$ cat src/rtl/bw_pkg.sv
// Shared types and widths for the bandwidth-edge path (edge finders, interpolator, bandwidth stage).
package bw_pkg;

    localparam int BW_ACCUM_W   = 16;
    localparam int BW_BIN_W     = 9;
    localparam int BW_THRESH_DB = 30;
    localparam int BW_FRAC_W    = 8;
    localparam int BW_EDGE_W    = BW_BIN_W + BW_FRAC_W;

    typedef enum logic [2:0] {
        IDLE = 3'd0,
        CHK  = 3'd1,
        DIV  = 3'd2,
        MUL  = 3'd3,
        DONE = 3'd4
    } bw_state_e;

endpackage

$ cat src/rtl/bw_serial_div.sv
// Unsigned restoring divider, one quotient bit per cycle; the first bit is resolved on the
// start cycle so done_o flags the cycle in which the last bit is produced (Q_W >= 2).
module bw_serial_div #(
    parameter int DVD_W = 25,
    parameter int DVS_W = 17,
    parameter int Q_W   = 9
) (
    input  logic             clk_i,
    input  logic             rst_i,
    input  logic             start_i,
    input  logic [DVD_W-1:0] dividend_i,
    input  logic [DVS_W-1:0] divisor_i,
    output logic [Q_W-1:0]   quot_o,
    output logic             done_o
);

    localparam int CW = $clog2(Q_W);

    logic [DVS_W-1:0] rem_q, rem_d, rem_sel;
    logic [DVS_W-1:0] dvs_q, dvs_d, dvs_sel;
    logic [Q_W-1:0]   dvd_q, dvd_d;
    logic [Q_W-1:0]   quo_q, quo_d;
    logic [CW-1:0]    cnt_q, cnt_d;
    logic             busy_q, busy_d;
    logic             bit_sel;
    logic [DVS_W:0]   trial;
    logic             take;

    always_comb begin
        // Caller guarantees the quotient fits Q_W bits, so the bits above the quotient
        // window are already a valid partial remainder (< divisor).
        rem_sel = start_i ? DVS_W'(dividend_i[DVD_W-1:Q_W]) : rem_q;
        bit_sel = start_i ? dividend_i[Q_W-1] : dvd_q[Q_W-1];
        dvs_sel = start_i ? divisor_i : dvs_q;
        trial   = {rem_sel, bit_sel};
        take    = (trial >= {1'b0, dvs_sel});

        rem_d  = rem_q;
        dvs_d  = dvs_q;
        dvd_d  = dvd_q;
        quo_d  = quo_q;
        cnt_d  = cnt_q;
        busy_d = busy_q;
        if (start_i || busy_q) begin
            rem_d  = DVS_W'(take ? trial - {1'b0, dvs_sel} : trial);
            dvs_d  = dvs_sel;
            dvd_d  = start_i ? {dividend_i[Q_W-2:0], 1'b0} : {dvd_q[Q_W-2:0], 1'b0};
            quo_d  = start_i ? {{(Q_W-1){1'b0}}, take} : {quo_q[Q_W-2:0], take};
            cnt_d  = start_i ? CW'(Q_W-1) : cnt_q - CW'(1);
            busy_d = start_i ? 1'b1 : (cnt_q != CW'(1));
        end
    end

    always_ff @(posedge clk_i or posedge rst_i) begin
        if (rst_i) begin
            rem_q  <= '0;
            dvs_q  <= '0;
            dvd_q  <= '0;
            quo_q  <= '0;
            cnt_q  <= '0;
            busy_q <= 1'b0;
        end else begin
            rem_q  <= rem_d;
            dvs_q  <= dvs_d;
            dvd_q  <= dvd_d;
            quo_q  <= quo_d;
            cnt_q  <= cnt_d;
            busy_q <= busy_d;
        end
    end

    assign quot_o = quo_q;
    assign done_o = busy_q && (cnt_q == CW'(1)) && !start_i;

endmodule

$ cat src/rtl/bw_edge_interp.sv
// Interpolates the fractional bin where the level crosses -THRESHOLD_DB between two bins.
// Build option BW_INTERP_ROUND_EN: round the interpolation fraction to nearest (halves up).
//
// state | meaning
// IDLE  | waiting for start_i, outputs hold last result
// CHK   | classify captured operands (no edge / inconsistent / divide)
// DIV   | serial divider producing the interpolation fraction
// MUL   | scale fraction by bin distance and add base bin
// DONE  | result registered; valid_o pulses on the way back to IDLE
module bw_edge_interp
    import bw_pkg::*;
#(
    parameter int ACCUM_WIDTH    = BW_ACCUM_W,
    parameter int FREQ_BIN_WIDTH = BW_BIN_W,
    parameter int THRESHOLD_DB   = BW_THRESH_DB,
    parameter int FRAC_BITS      = BW_FRAC_W
) (
    input  logic                                clk_i,
    input  logic                                rst_i,
    input  logic                                start_i,
    input  logic                                edge_valid_i,
    input  logic [FREQ_BIN_WIDTH-1:0]           f1_i,
    input  logic [FREQ_BIN_WIDTH-1:0]           f2_i,
    input  logic [ACCUM_WIDTH-1:0]              L1_i,
    input  logic [ACCUM_WIDTH-1:0]              L2_i,
    output logic [FREQ_BIN_WIDTH+FRAC_BITS-1:0] edge_o,
    output logic                                valid_o,
    output logic                                busy_o,
    output logic                                no_edge_o,
    output logic                                err_o
);

`ifdef BW_INTERP_ROUND_EN
    localparam int RND = 1;
`else
    localparam int RND = 0;
`endif
    localparam int SW    = ACCUM_WIDTH + 1;
    localparam int EW    = FREQ_BIN_WIDTH + FRAC_BITS;
    localparam int QB    = FRAC_BITS + 1;
    localparam int QW    = QB + RND;
    localparam int DVD_W = SW + FRAC_BITS + RND;

    bw_state_e                 state_q, state_d;
    logic                      ev_q, ev_d;
    logic [FREQ_BIN_WIDTH-1:0] f1_q, f1_d, f2_q, f2_d;
    logic [ACCUM_WIDTH-1:0]    l1_q, l1_d, l2_q, l2_d;
    logic [EW-1:0]             edge_q, edge_d;
    logic                      valid_q, valid_d;
    logic                      busy_q, busy_d;
    logic                      no_edge_q, no_edge_d;
    logic                      err_q, err_d;

    logic signed [SW-1:0]      num, den;
    logic                      chk_err;
    logic [FREQ_BIN_WIDTH-1:0] df;
    logic                      div_start, div_done;
    logic [QW-1:0]             quot;
    logic [QB-1:0]             q_use;
    logic [EW-1:0]             prod;
    logic [EW-1:0]             f1_fx;

    assign num     = {l1_q[ACCUM_WIDTH-1], l1_q} + SW'(THRESHOLD_DB);
    assign den     = {l1_q[ACCUM_WIDTH-1], l1_q} - {l2_q[ACCUM_WIDTH-1], l2_q};
    assign chk_err = num[SW-1] || den[SW-1] || (den == '0) || (f2_q < f1_q) || (num > den);
    assign df      = f2_q - f1_q;
    assign f1_fx   = {f1_q, {FRAC_BITS{1'b0}}};

    assign div_start = (state_q == CHK) && ev_q && !chk_err;

    // With rounding, one extra quotient bit carries the half-LSB.
    bw_serial_div #(
        .DVD_W (DVD_W),
        .DVS_W (SW),
        .Q_W   (QW)
    ) u_div (
        .clk_i      (clk_i),
        .rst_i      (rst_i),
        .start_i    (div_start),
        .dividend_i ({num, {(FRAC_BITS+RND){1'b0}}}),
        .divisor_i  (den),
        .quot_o     (quot),
        .done_o     (div_done)
    );

`ifdef BW_INTERP_ROUND_EN
    assign q_use = QB'((quot + QW'(1)) >> 1);
`else
    assign q_use = quot;
`endif

    // q <= 2^FRAC_BITS, so the sum never exceeds f2 << FRAC_BITS.
    assign prod = EW'(q_use) * EW'(df);

    always_comb begin
        state_d   = state_q;
        ev_d      = ev_q;
        f1_d      = f1_q;
        f2_d      = f2_q;
        l1_d      = l1_q;
        l2_d      = l2_q;
        edge_d    = edge_q;
        valid_d   = 1'b0;
        no_edge_d = no_edge_q;
        err_d     = err_q;

        case (state_q)
            IDLE: begin
                if (start_i) begin
                    ev_d      = edge_valid_i;
                    f1_d      = f1_i;
                    f2_d      = f2_i;
                    l1_d      = L1_i;
                    l2_d      = L2_i;
                    no_edge_d = 1'b0;
                    err_d     = 1'b0;
                    state_d   = CHK;
                end
            end
            CHK: begin
                if (!ev_q) begin
                    no_edge_d = 1'b1;
                    edge_d    = '0;
                    state_d   = DONE;
                end else if (chk_err) begin
                    err_d   = 1'b1;
                    edge_d  = f1_fx;
                    state_d = DONE;
                end else begin
                    state_d = DIV;
                end
            end
            DIV: begin
                if (div_done) state_d = MUL;
            end
            MUL: begin
                edge_d  = f1_fx + prod;
                state_d = DONE;
            end
            DONE: begin
                valid_d = 1'b1;
                state_d = IDLE;
            end
            default: state_d = IDLE;
        endcase

        busy_d = (state_d == CHK) || (state_d == DIV) || (state_d == MUL);
    end

    always_ff @(posedge clk_i or posedge rst_i) begin
        if (rst_i) begin
            state_q   <= IDLE;
            ev_q      <= 1'b0;
            f1_q      <= '0;
            f2_q      <= '0;
            l1_q      <= '0;
            l2_q      <= '0;
            edge_q    <= '0;
            valid_q   <= 1'b0;
            busy_q    <= 1'b0;
            no_edge_q <= 1'b0;
            err_q     <= 1'b0;
        end else begin
            state_q   <= state_d;
            ev_q      <= ev_d;
            f1_q      <= f1_d;
            f2_q      <= f2_d;
            l1_q      <= l1_d;
            l2_q      <= l2_d;
            edge_q    <= edge_d;
            valid_q   <= valid_d;
            busy_q    <= busy_d;
            no_edge_q <= no_edge_d;
            err_q     <= err_d;
        end
    end

    assign edge_o    = edge_q;
    assign valid_o   = valid_q;
    assign busy_o    = busy_q;
    assign no_edge_o = no_edge_q;
    assign err_o     = err_q;

endmodule

$ cat config.mk
export PLATFORM = asap7
export DESIGN_NAME = bw_edge_interp
export DESIGN_NICKNAME = d
export VERILOG_FILES = /design/src/rtl/bw_pkg.sv /design/src/rtl/bw_serial_div.sv /design/src/rtl/bw_edge_interp.sv
export SDC_FILE = /design/constraint.sdc
export NUM_CORES = 1
export LEC_CHECK = 0
export BUFFER_PORTS_ARGS = -buffer_cell BUFx2_ASAP7_75t_R
export CORE_UTILIZATION = 28
export CORNER = TC
export CTS_CLUSTER_DIAMETER = 5
export CTS_CLUSTER_SIZE = 28
export DETAILED_ROUTE_END_ITERATION = 10
export PLACE_DENSITY_LB_ADDON = 0.3
export SLEW_MARGIN = 40
export SYNTH_ARGS = -nofsm -noshare
export SYNTH_HDL_FRONTEND = slang
export SYNTH_SLANG_ARGS = --single-unit
$ cat constraint.sdc
# times in ps, capacitances in fF
create_clock -name clk_i -period 1219 [get_ports clk_i]
set_input_delay 121.9 -clock clk_i [delete_from_list [all_inputs] [get_ports clk_i]]
set_output_delay 121.9 -clock clk_i [all_outputs]
set_load 3 [all_outputs]
==> results of run 1 <==
[cells in the final DEF, fill, tap and decap left out, drive strengths merged, types with 78 or more instances in the layout]
cell type    n
INV        198
DFFASRHQN  123
TIEHI      123
BUF        114
XNOR2      112
NOR2       103
AO21       100
AND2        90
OA21        86
NAND2       78
[registers in the layout, indices dropped and copies added (netlist names), 3 cells and up]
name          cells
edge_o           17
u_div.dvs_q      17
u_div.rem_q      17
l1_q             16
l2_q             16
f1_q              9
f2_q              9
u_div.quot_o      9
u_div.cnt_q       4
state_q           3
[logic make-up after synthesis]
kind of cell / after synthesis / synth area share [%]
AOI/OAI and AO/OA: 385 / 24.23
xor gates and xnor gates: 147 / 12.37
adders and majority gates: 103 / 9.169
DFF: 123 / 24.40
buffers and inverters: 268 / 7.728
other: 1 / 0.02289
and+or+nand+nor: 463 / 22.09
[critical path, delay by kind of cell, from the launching register on]
family,cells,cell delay (ps)
buf+inv,5,119
xor+xnor,4,151
simple gates,2,56
flops,1,66
compound gates,2,46
fa+ha+maj,18,621
[worst paths after layout]
path | slack, ps | endpoint | start | cells after the start
min | 57 | edge_o[2] | edge_o[2] | 1
min reg2reg | 57 | edge_o[2] | edge_o[2] | 1
max | 135 | edge_o[15] | f1_q[0] | 31
min in group asynchronous | 68 | edge_o[7] | rst_i | 2
max reg2reg | 135 | edge_o[15] | f1_q[0] | 31
max in group asynchronous | 1014 | l2_q[12] | rst_i | 3
[cell type report]
cell class	count	area share, %
multi-input combinational	1098	61.11
sequential	123	21.97
inverter	191	3.963
timing repair buffer	89	3.716
tap	241	3.311
tie	123	2.535
clock buffer	25	3.105
clock inverter	7	0.2954
[per-layer routing]
metal / up-vias / track usage, % / wire length, µm
M7: - / 0 / 0
M2: 7951 / 17.27 / 1952
M5: 0 / 1.687 / 93
M3: 563 / 13.16 / 2117
M4: 77 / 1.830 / 333
M6: 0 / 0 / 0
M1: 5080 / - / -
[stage by stage]
stage                     hold slack (ps)  instances  utilization, %  setup WS (ps)
after floorplan                     54.73       1612               -          182.2
after global placement              57.12       1857           30.06          141.7
after detailed placement            56.82       1864           30.28          132.3
after CTS                           50.00       1896           31.35          130.6
after global routing                54.16       1897           31.40          96.30
final                               56.83       1897           31.40          134.5
==> results.cfg, run 1 <==
[run_status]
status = finished, final reports clean

[critical_path]
critPathMaxFanout = 10
crit_path_end_kind = flop
path_common_cell = MAJx2
critPathArrivalTime_ps = 1146
cp-start-kind = flop
crit_slowest_cell = DFFASRHQNx1
cpPeakStageDelay_ps = 66
critPathKind = flop to flop
cp.required_ps = 1281

[die]
ioPinCount = 75
die_x_um = 28.13
die-area_um2 = 791.1
std_cell_rows = 96
fp.dieH_um = 28.13
core-area_um2 = 676.0
initial_core_util_pct = 28.27

[timing]
finalSetupTns_ps = 0
worst_clock_skew_ps = 8.642
tightest_slew_ps = 167.1
setup_viol = 0
maxSlewHeadroom_pct = 47.77
finalCriticalPeriod_ps = 1084
fin_crit_sh_pct = 88.96
slew_viol_final = 0
rsz0062_at_grt = false
fmax_mhz = 922.1
hold_viol = 0

[placed_design]
detailed_place_hpwl_um = 3511
gp_congestion = 0.5826
dpl-instance-area_um2 = 204.7
io_buffers = 74

[clock_network]
numCtsBuffers = 17
clk_pin_slew_ps = 12
clk_path_buf_depth = 2
post_cts.repair.setup_buffers = 0
cts_num_sinks = 123
cts_resized = 0
clock_latency_ps = 83
hold_buffers = 0
cts.root.buffer_cell = BUFx8
cts_tree = done
htreeDepth = 4

[drt]
wl_per_cell_um = 2.371
post-route-drc-count = 0
avgViaCountPerCell = 7.207
via_count = 13671
drt-initial-drc-count = 337
drt_wl_total_um = 4497
drtPass1Iterations = 4
postRouteAntennaNets = 0

[global_routing]
overflow = 0
grt_max_degree = 85
first_global_vias = 12477
grt_pass1_wl_um = 6949
track_usage_pct = 6.934

[synthesis]
synth_common_cells = INVx1 (189), DFFASRHQNx1 (123), XNOR2x2 (108)
yosysWarnings = 1
syn_area_um2 = 191.1
syn_avg_cell_area_um2 = 0.1283
synth_top_area_share_pct = 24.40
synth_cells = 1490
yosysSeqAreaShare_pct = 24.40
synth_cell_types = 47
async_flop_share_pct = 100.0
synth_seq_cells = 123
synth_most_common_cell = INVx1
synth_flop_cell = DFFASRHQNx1
synth_area_leaders = DFFASRHQNx1 (24%), XNOR2x2 (9.1%), FAx1 (5.9%)
synth_area_leader_cell = DFFASRHQNx1

[min_path]
hold_class = flop to flop

[cells_and_area]
multiInputGateArea_um2 = 129.7
areaGrowthSynthToFinish_pct = 11.05
regArea_um2 = 46.63
final_nets = 1752
drive_gt1_share_pct = 37.68
post-route-cell-area_um2 = 212.3
n_antenna_cell = 0
fillers = 3233

[flow_run]
cap_violations = 0
Power of run 1 is not shown: default switching activity piles up to over one toggle a cycle in this logic, so the estimate is an artifact.
==> run 2: changes to the inputs <==
--- a/config.mk
+++ b/config.mk
@@ -11,7 +11,9 @@
 export CTS_CLUSTER_DIAMETER = 5
 export CTS_CLUSTER_SIZE = 28
 export DETAILED_ROUTE_END_ITERATION = 10
+export MAX_ROUTING_LAYER = M5
 export PLACE_DENSITY_LB_ADDON = 0.3
+export REMOVE_ABC_BUFFERS = 1
 export SLEW_MARGIN = 40
 export SYNTH_ARGS = -nofsm -noshare
 export SYNTH_HDL_FRONTEND = slang
==> run 2 against run 1 <==
Effect of this change:
- sequential share of layout area about the same
- maximum frequency shrank 0.15%
- wire length is 5.5% lower
- clock skew fell by 1.8 ps
- sequential cell count unchanged
- worst hold slack got worse by 0.89 ps
- cell count is 0.16% higher
- die area stayed put
- clock-buffer cell count down 7
- register-to-register slack worse by 2 ps
==> results.cfg, run 2 (synthesis results as in run 1) <==
[run_status]
status = finished, final reports clean

[timing]
fmax_mhz = 920.7
setup_viol = 0
finalCriticalPeriod_ps = 1086
worst_clock_skew_ps = 6.846
slew_viol_final = 0
maxSlewHeadroom_pct = 44.60
rsz0062_at_grt = false
hold_viol = 0
tightest_slew_ps = 177.3
fin_crit_sh_pct = 89.10
finalSetupTns_ps = 0

[clock_network]
post_cts.repair.setup_buffers = 0
clock_latency_ps = 83
hold_buffers = 0
clk_pin_slew_ps = 13
cts_num_sinks = 123
cts_tree = done
numCtsBuffers = 17
htreeDepth = 4
cts_resized = 0
clk_path_buf_depth = 2
cts.root.buffer_cell = BUFx8

[cells_and_area]
layout_commonest_cell = INVx1
drive_gt1_share_pct = 37.79
final_cell_mix = INVx1 (188), DFFASRHQNx1 (123), TIEHIx1 (123), XNOR2x2 (108), NOR2x1 (103)
areaGrowthSynthToFinish_pct = 11.26
final_nets = 1755
n_antenna_cell = 0
fillers = 3278
regArea_um2 = 46.63
multiInputGateArea_um2 = 129.7

[min_path]
hold_class = flop to flop

[die]
core-area_um2 = 676.0
std_cell_rows = 96
die_x_um = 28.13
initial_core_util_pct = 28.27
fp.dieH_um = 28.13
die-area_um2 = 791.1
ioPinCount = 75

[drt]
drtPass1Iterations = 4
drt-initial-drc-count = 351
m3_length_um = 2032
wl_per_cell_um = 2.236
drt_wl_total_um = 4248
via_count = 13403
post-route-drc-count = 0
wl_m4_um = 224
avgViaCountPerCell = 7.054
postRouteAntennaNets = 0
wl_m2_um = 1913

[global_routing]
first_global_vias = 12428
grt_pass1_wl_um = 6699
overflow = 0
grt_max_degree = 79
track_usage_pct = 8.610

[critical_path]
cp.required_ps = 1276
critPathKind = flop to flop
critPathArrivalTime_ps = 1143
crit_slowest_cell = DFFASRHQNx1
path_common_cell = MAJx2
cp-start-kind = flop
reg2reg_slack_ps = 133
cpPeakStageDelay_ps = 66
critPathMaxFanout = 10
crit_path_end_kind = flop

[placed_design]
detailed_place_hpwl_um = 3345
gp_congestion = 0.6128
io_buffers = 74

[flow_run]
cap_violations = 0
## run 2: final timing paths
| path | start | end | cells past startpoint |
|---|---|---|---|
| hold / removal | no_edge_o | no_edge_o | 1 |
| max in group asynchronous | rst_i | l1_q[4] | 5 |
| min in group asynchronous | rst_i | edge_o[6] | 2 |
| setup reg to reg | f1_q[0] | edge_o[15] | 31 |
| hold reg to reg | no_edge_o | no_edge_o | 1 |
| setup / recovery | f1_q[0] | edge_o[15] | 31 |
## run 2: per-layer routing
metal	vias up	track usage [%]	part of all wire (%)
M2	7773	16.68	45
M7	-	-	0
M3	472	12.67	48
M1	5087	-	-
M4	71	1.496	5.3
M6	0	-	0
M5	0	1.501	1.8
## run 2: critical path: cells and delay by family, from the launching register on
kind | cells | cell delay [ps]
compound gates | 2 | 45
xor+xnor | 4 | 151
flops | 1 | 66
buf+inv | 5 | 117
fa+ha+maj | 18 | 618
simple gates | 2 | 56
## run 2: final cells by class
type	count	share of cell area (%)
inverter	191	3.956
sequential	123	21.93
timing repair buffer	92	3.771
clock buffer	18	2.592
tie	123	2.530
tap	241	3.305
clock inverter	14	0.9256
multi-input combinational	1098	60.99
## run 2: metrics by stage
stage	cells	utilization [%]	hold slack [ps]	worst slack, ps	area [µm²]
after floorplan	1535	-	54.76	65.09	190.1
after global placement	1860	30.10	56.79	143.9	203.5
after detailed placement	1862	30.12	57.14	135.3	203.6
after CTS	1894	31.23	52.01	126.9	211.1
after global routing	1900	31.45	53.59	88.01	212.6
final	1900	31.45	55.94	132.9	212.6
Power of run 2 is left out for the same reason.
==> run 3: changes to the inputs <==
--- a/config.mk
+++ b/config.mk
@@ -5,14 +5,14 @@
 export SDC_FILE = /design/constraint.sdc
 export NUM_CORES = 1
 export LEC_CHECK = 0
-export BUFFER_PORTS_ARGS = -buffer_cell BUFx2_ASAP7_75t_R
+export BUFFER_PORTS_ARGS = -buffer_cell BUFx4_ASAP7_75t_R
 export CORE_UTILIZATION = 28
 export CORNER = TC
 export CTS_CLUSTER_DIAMETER = 5
 export CTS_CLUSTER_SIZE = 28
 export DETAILED_ROUTE_END_ITERATION = 10
 export MAX_ROUTING_LAYER = M5
-export PLACE_DENSITY_LB_ADDON = 0.3
+export PLACE_DENSITY = 0.47
 export REMOVE_ABC_BUFFERS = 1
 export SLEW_MARGIN = 40
 export SYNTH_ARGS = -nofsm -noshare
==> run 3 against run 2 <==
Effect of this change:
- clock-buffer cell count increased by 6
- utilization increased by 0.24 points
- first-iteration DRC count decreased by 1.1%
- critical path depth unchanged
- critical path type unchanged
==> results.cfg, run 3 (synthesis results as in run 1) <==
[run_status]
status = finished, final reports clean

[placed_design]
dpl-instance-area_um2 = 206.8
preCtsSetupSlack_ps = 125.9
detailed_place_hpwl_um = 3422
placedCellCount = 1866
io_buffers = 74
gp_congestion = 0.6054

[global_routing]
grt_pass1_wl_um = 6849
track_usage_pct = 8.882
first_global_vias = 12372
overflow = 0
grt_max_degree = 79

[cells_and_area]
fin_cells = 1901
layout_commonest_cell = INVx1
final_cell_mix = INVx1 (188), DFFASRHQNx1 (123), TIEHIx1 (123), XNOR2x2 (108), NOR2x1 (103)
post-route-cell-area_um2 = 214.3
drive_gt1_share_pct = 37.83
multiInputGateArea_um2 = 129.7
fillers = 3353
n_antenna_cell = 0
regArea_um2 = 46.63
areaGrowthSynthToFinish_pct = 12.11
final_nets = 1756

[critical_path]
critPathKind = flop to flop
crit_path_end_kind = flop
critPathMaxFanout = 10
crit_slowest_cell = DFFASRHQNx1
cpPeakStageDelay_ps = 66
path_common_cell = MAJx2
critPathArrivalTime_ps = 1157
cp-start-kind = flop
cp.required_ps = 1276

[timing]
finalSetupTns_ps = 0
worst_clock_skew_ps = 7.843
slew_viol_final = 0
fmax_mhz = 909.4
maxSlewHeadroom_pct = 48.48
hold_viol = 0
fin_crit_sh_pct = 90.21
tightest_slew_ps = 164.9
setup_viol = 0
final.setup.worst_slack_ps = 119.3
rsz0062_at_grt = false
finalCriticalPeriod_ps = 1100

[clock_network]
cts.root.buffer_cell = BUFx8
cts_tree = done
numCtsBuffers = 17
clk_pin_slew_ps = 13
hold_buffers = 0
htreeDepth = 4
cts_num_sinks = 123
clock_latency_ps = 83
post_cts.repair.setup_buffers = 0
cts_resized = 0
clk_path_buf_depth = 2

[drt]
avgViaCountPerCell = 6.957
wl_m2_um = 2098
post-route-drc-count = 0
wl_m4_um = 192
m3_length_um = 2029
drt_wl_total_um = 4401
wl_per_cell_um = 2.315
via_count = 13226
drt-initial-drc-count = 347
drtPass1Iterations = 4
postRouteAntennaNets = 0

[die]
initial_core_util_pct = 28.27
ioPinCount = 75
std_cell_rows = 96
die_x_um = 28.13
core-area_um2 = 676.0
fp.dieH_um = 28.13
die-area_um2 = 791.1

[min_path]
hold_class = input pin to asynchronous set/reset pin

[flow_run]
cap_violations = 0
## run 3: cell count changes in the layout (fill, tap and decap cells not counted), moves of 2 or more
cell / delta
BUFx4f: +2
BUFx2: -72
BUFx6f: +2
CKINVDCx5p33: -3
BUFx4: +74
## run 3: per-stage QoR
step | hold WS [ps] | util (%)
finish | 49.92 | 31.70
global placement | 56.54 | 30.44
floorplan | 54.76 | -
CTS | 44.52 | 31.61
detailed placement | 56.81 | 30.59
global route | 44.05 | 31.70
## run 3: final cells by class
type | count | share of cell area (%)
clock inverters | 8 | 0.3334
repair buffers | 93 | 4.777
clock buffers | 24 | 2.885
flip-flops and latches | 123 | 21.76
multi-input cells | 1098 | 60.53
tie cells | 123 | 2.511
well taps | 241 | 3.280
inverters | 191 | 3.926
## run 3: worst max-delay path: cells and delay by family (launching register included)
| kind | cells | cell delay, ps |
|---|---|---|
| AND/OR/NAND/NOR | 2 | 56 |
| buffers and inverters | 5 | 118 |
| AO/OA/AOI/OAI | 2 | 46 |
| flip-flops | 1 | 66 |
| adder cells (fa/ha/maj) | 18 | 630 |
| XOR/XNOR | 4 | 152 |
## run 3: per-layer routing
metal | vias up | share of wire (%) | global-route usage, %
M2 | 7662 | 48 | 17.81
M5 | 0 | 1.8 | 1.541
M4 | 66 | 4.4 | 1.418
M1 | 5088 | - | -
M7 | - | 0 | -
M3 | 410 | 46 | 12.66
M6 | 0 | 0 | -
## run 3: final timing paths
kind                               to  slack, ps      start  depth (start not counted)
min                           f2_q[0]         50      rst_i                          2
max in group asynchronous     l2_q[4]       1064      rst_i                          4
max reg2reg                edge_o[15]        119    f1_q[0]                         31
min reg2reg                 no_edge_o         56  no_edge_o                          1
max                        edge_o[15]        119    f1_q[0]                         31
min in group clk_i          no_edge_o         56  no_edge_o                          1
Power of run 3 is left out for the same reason.
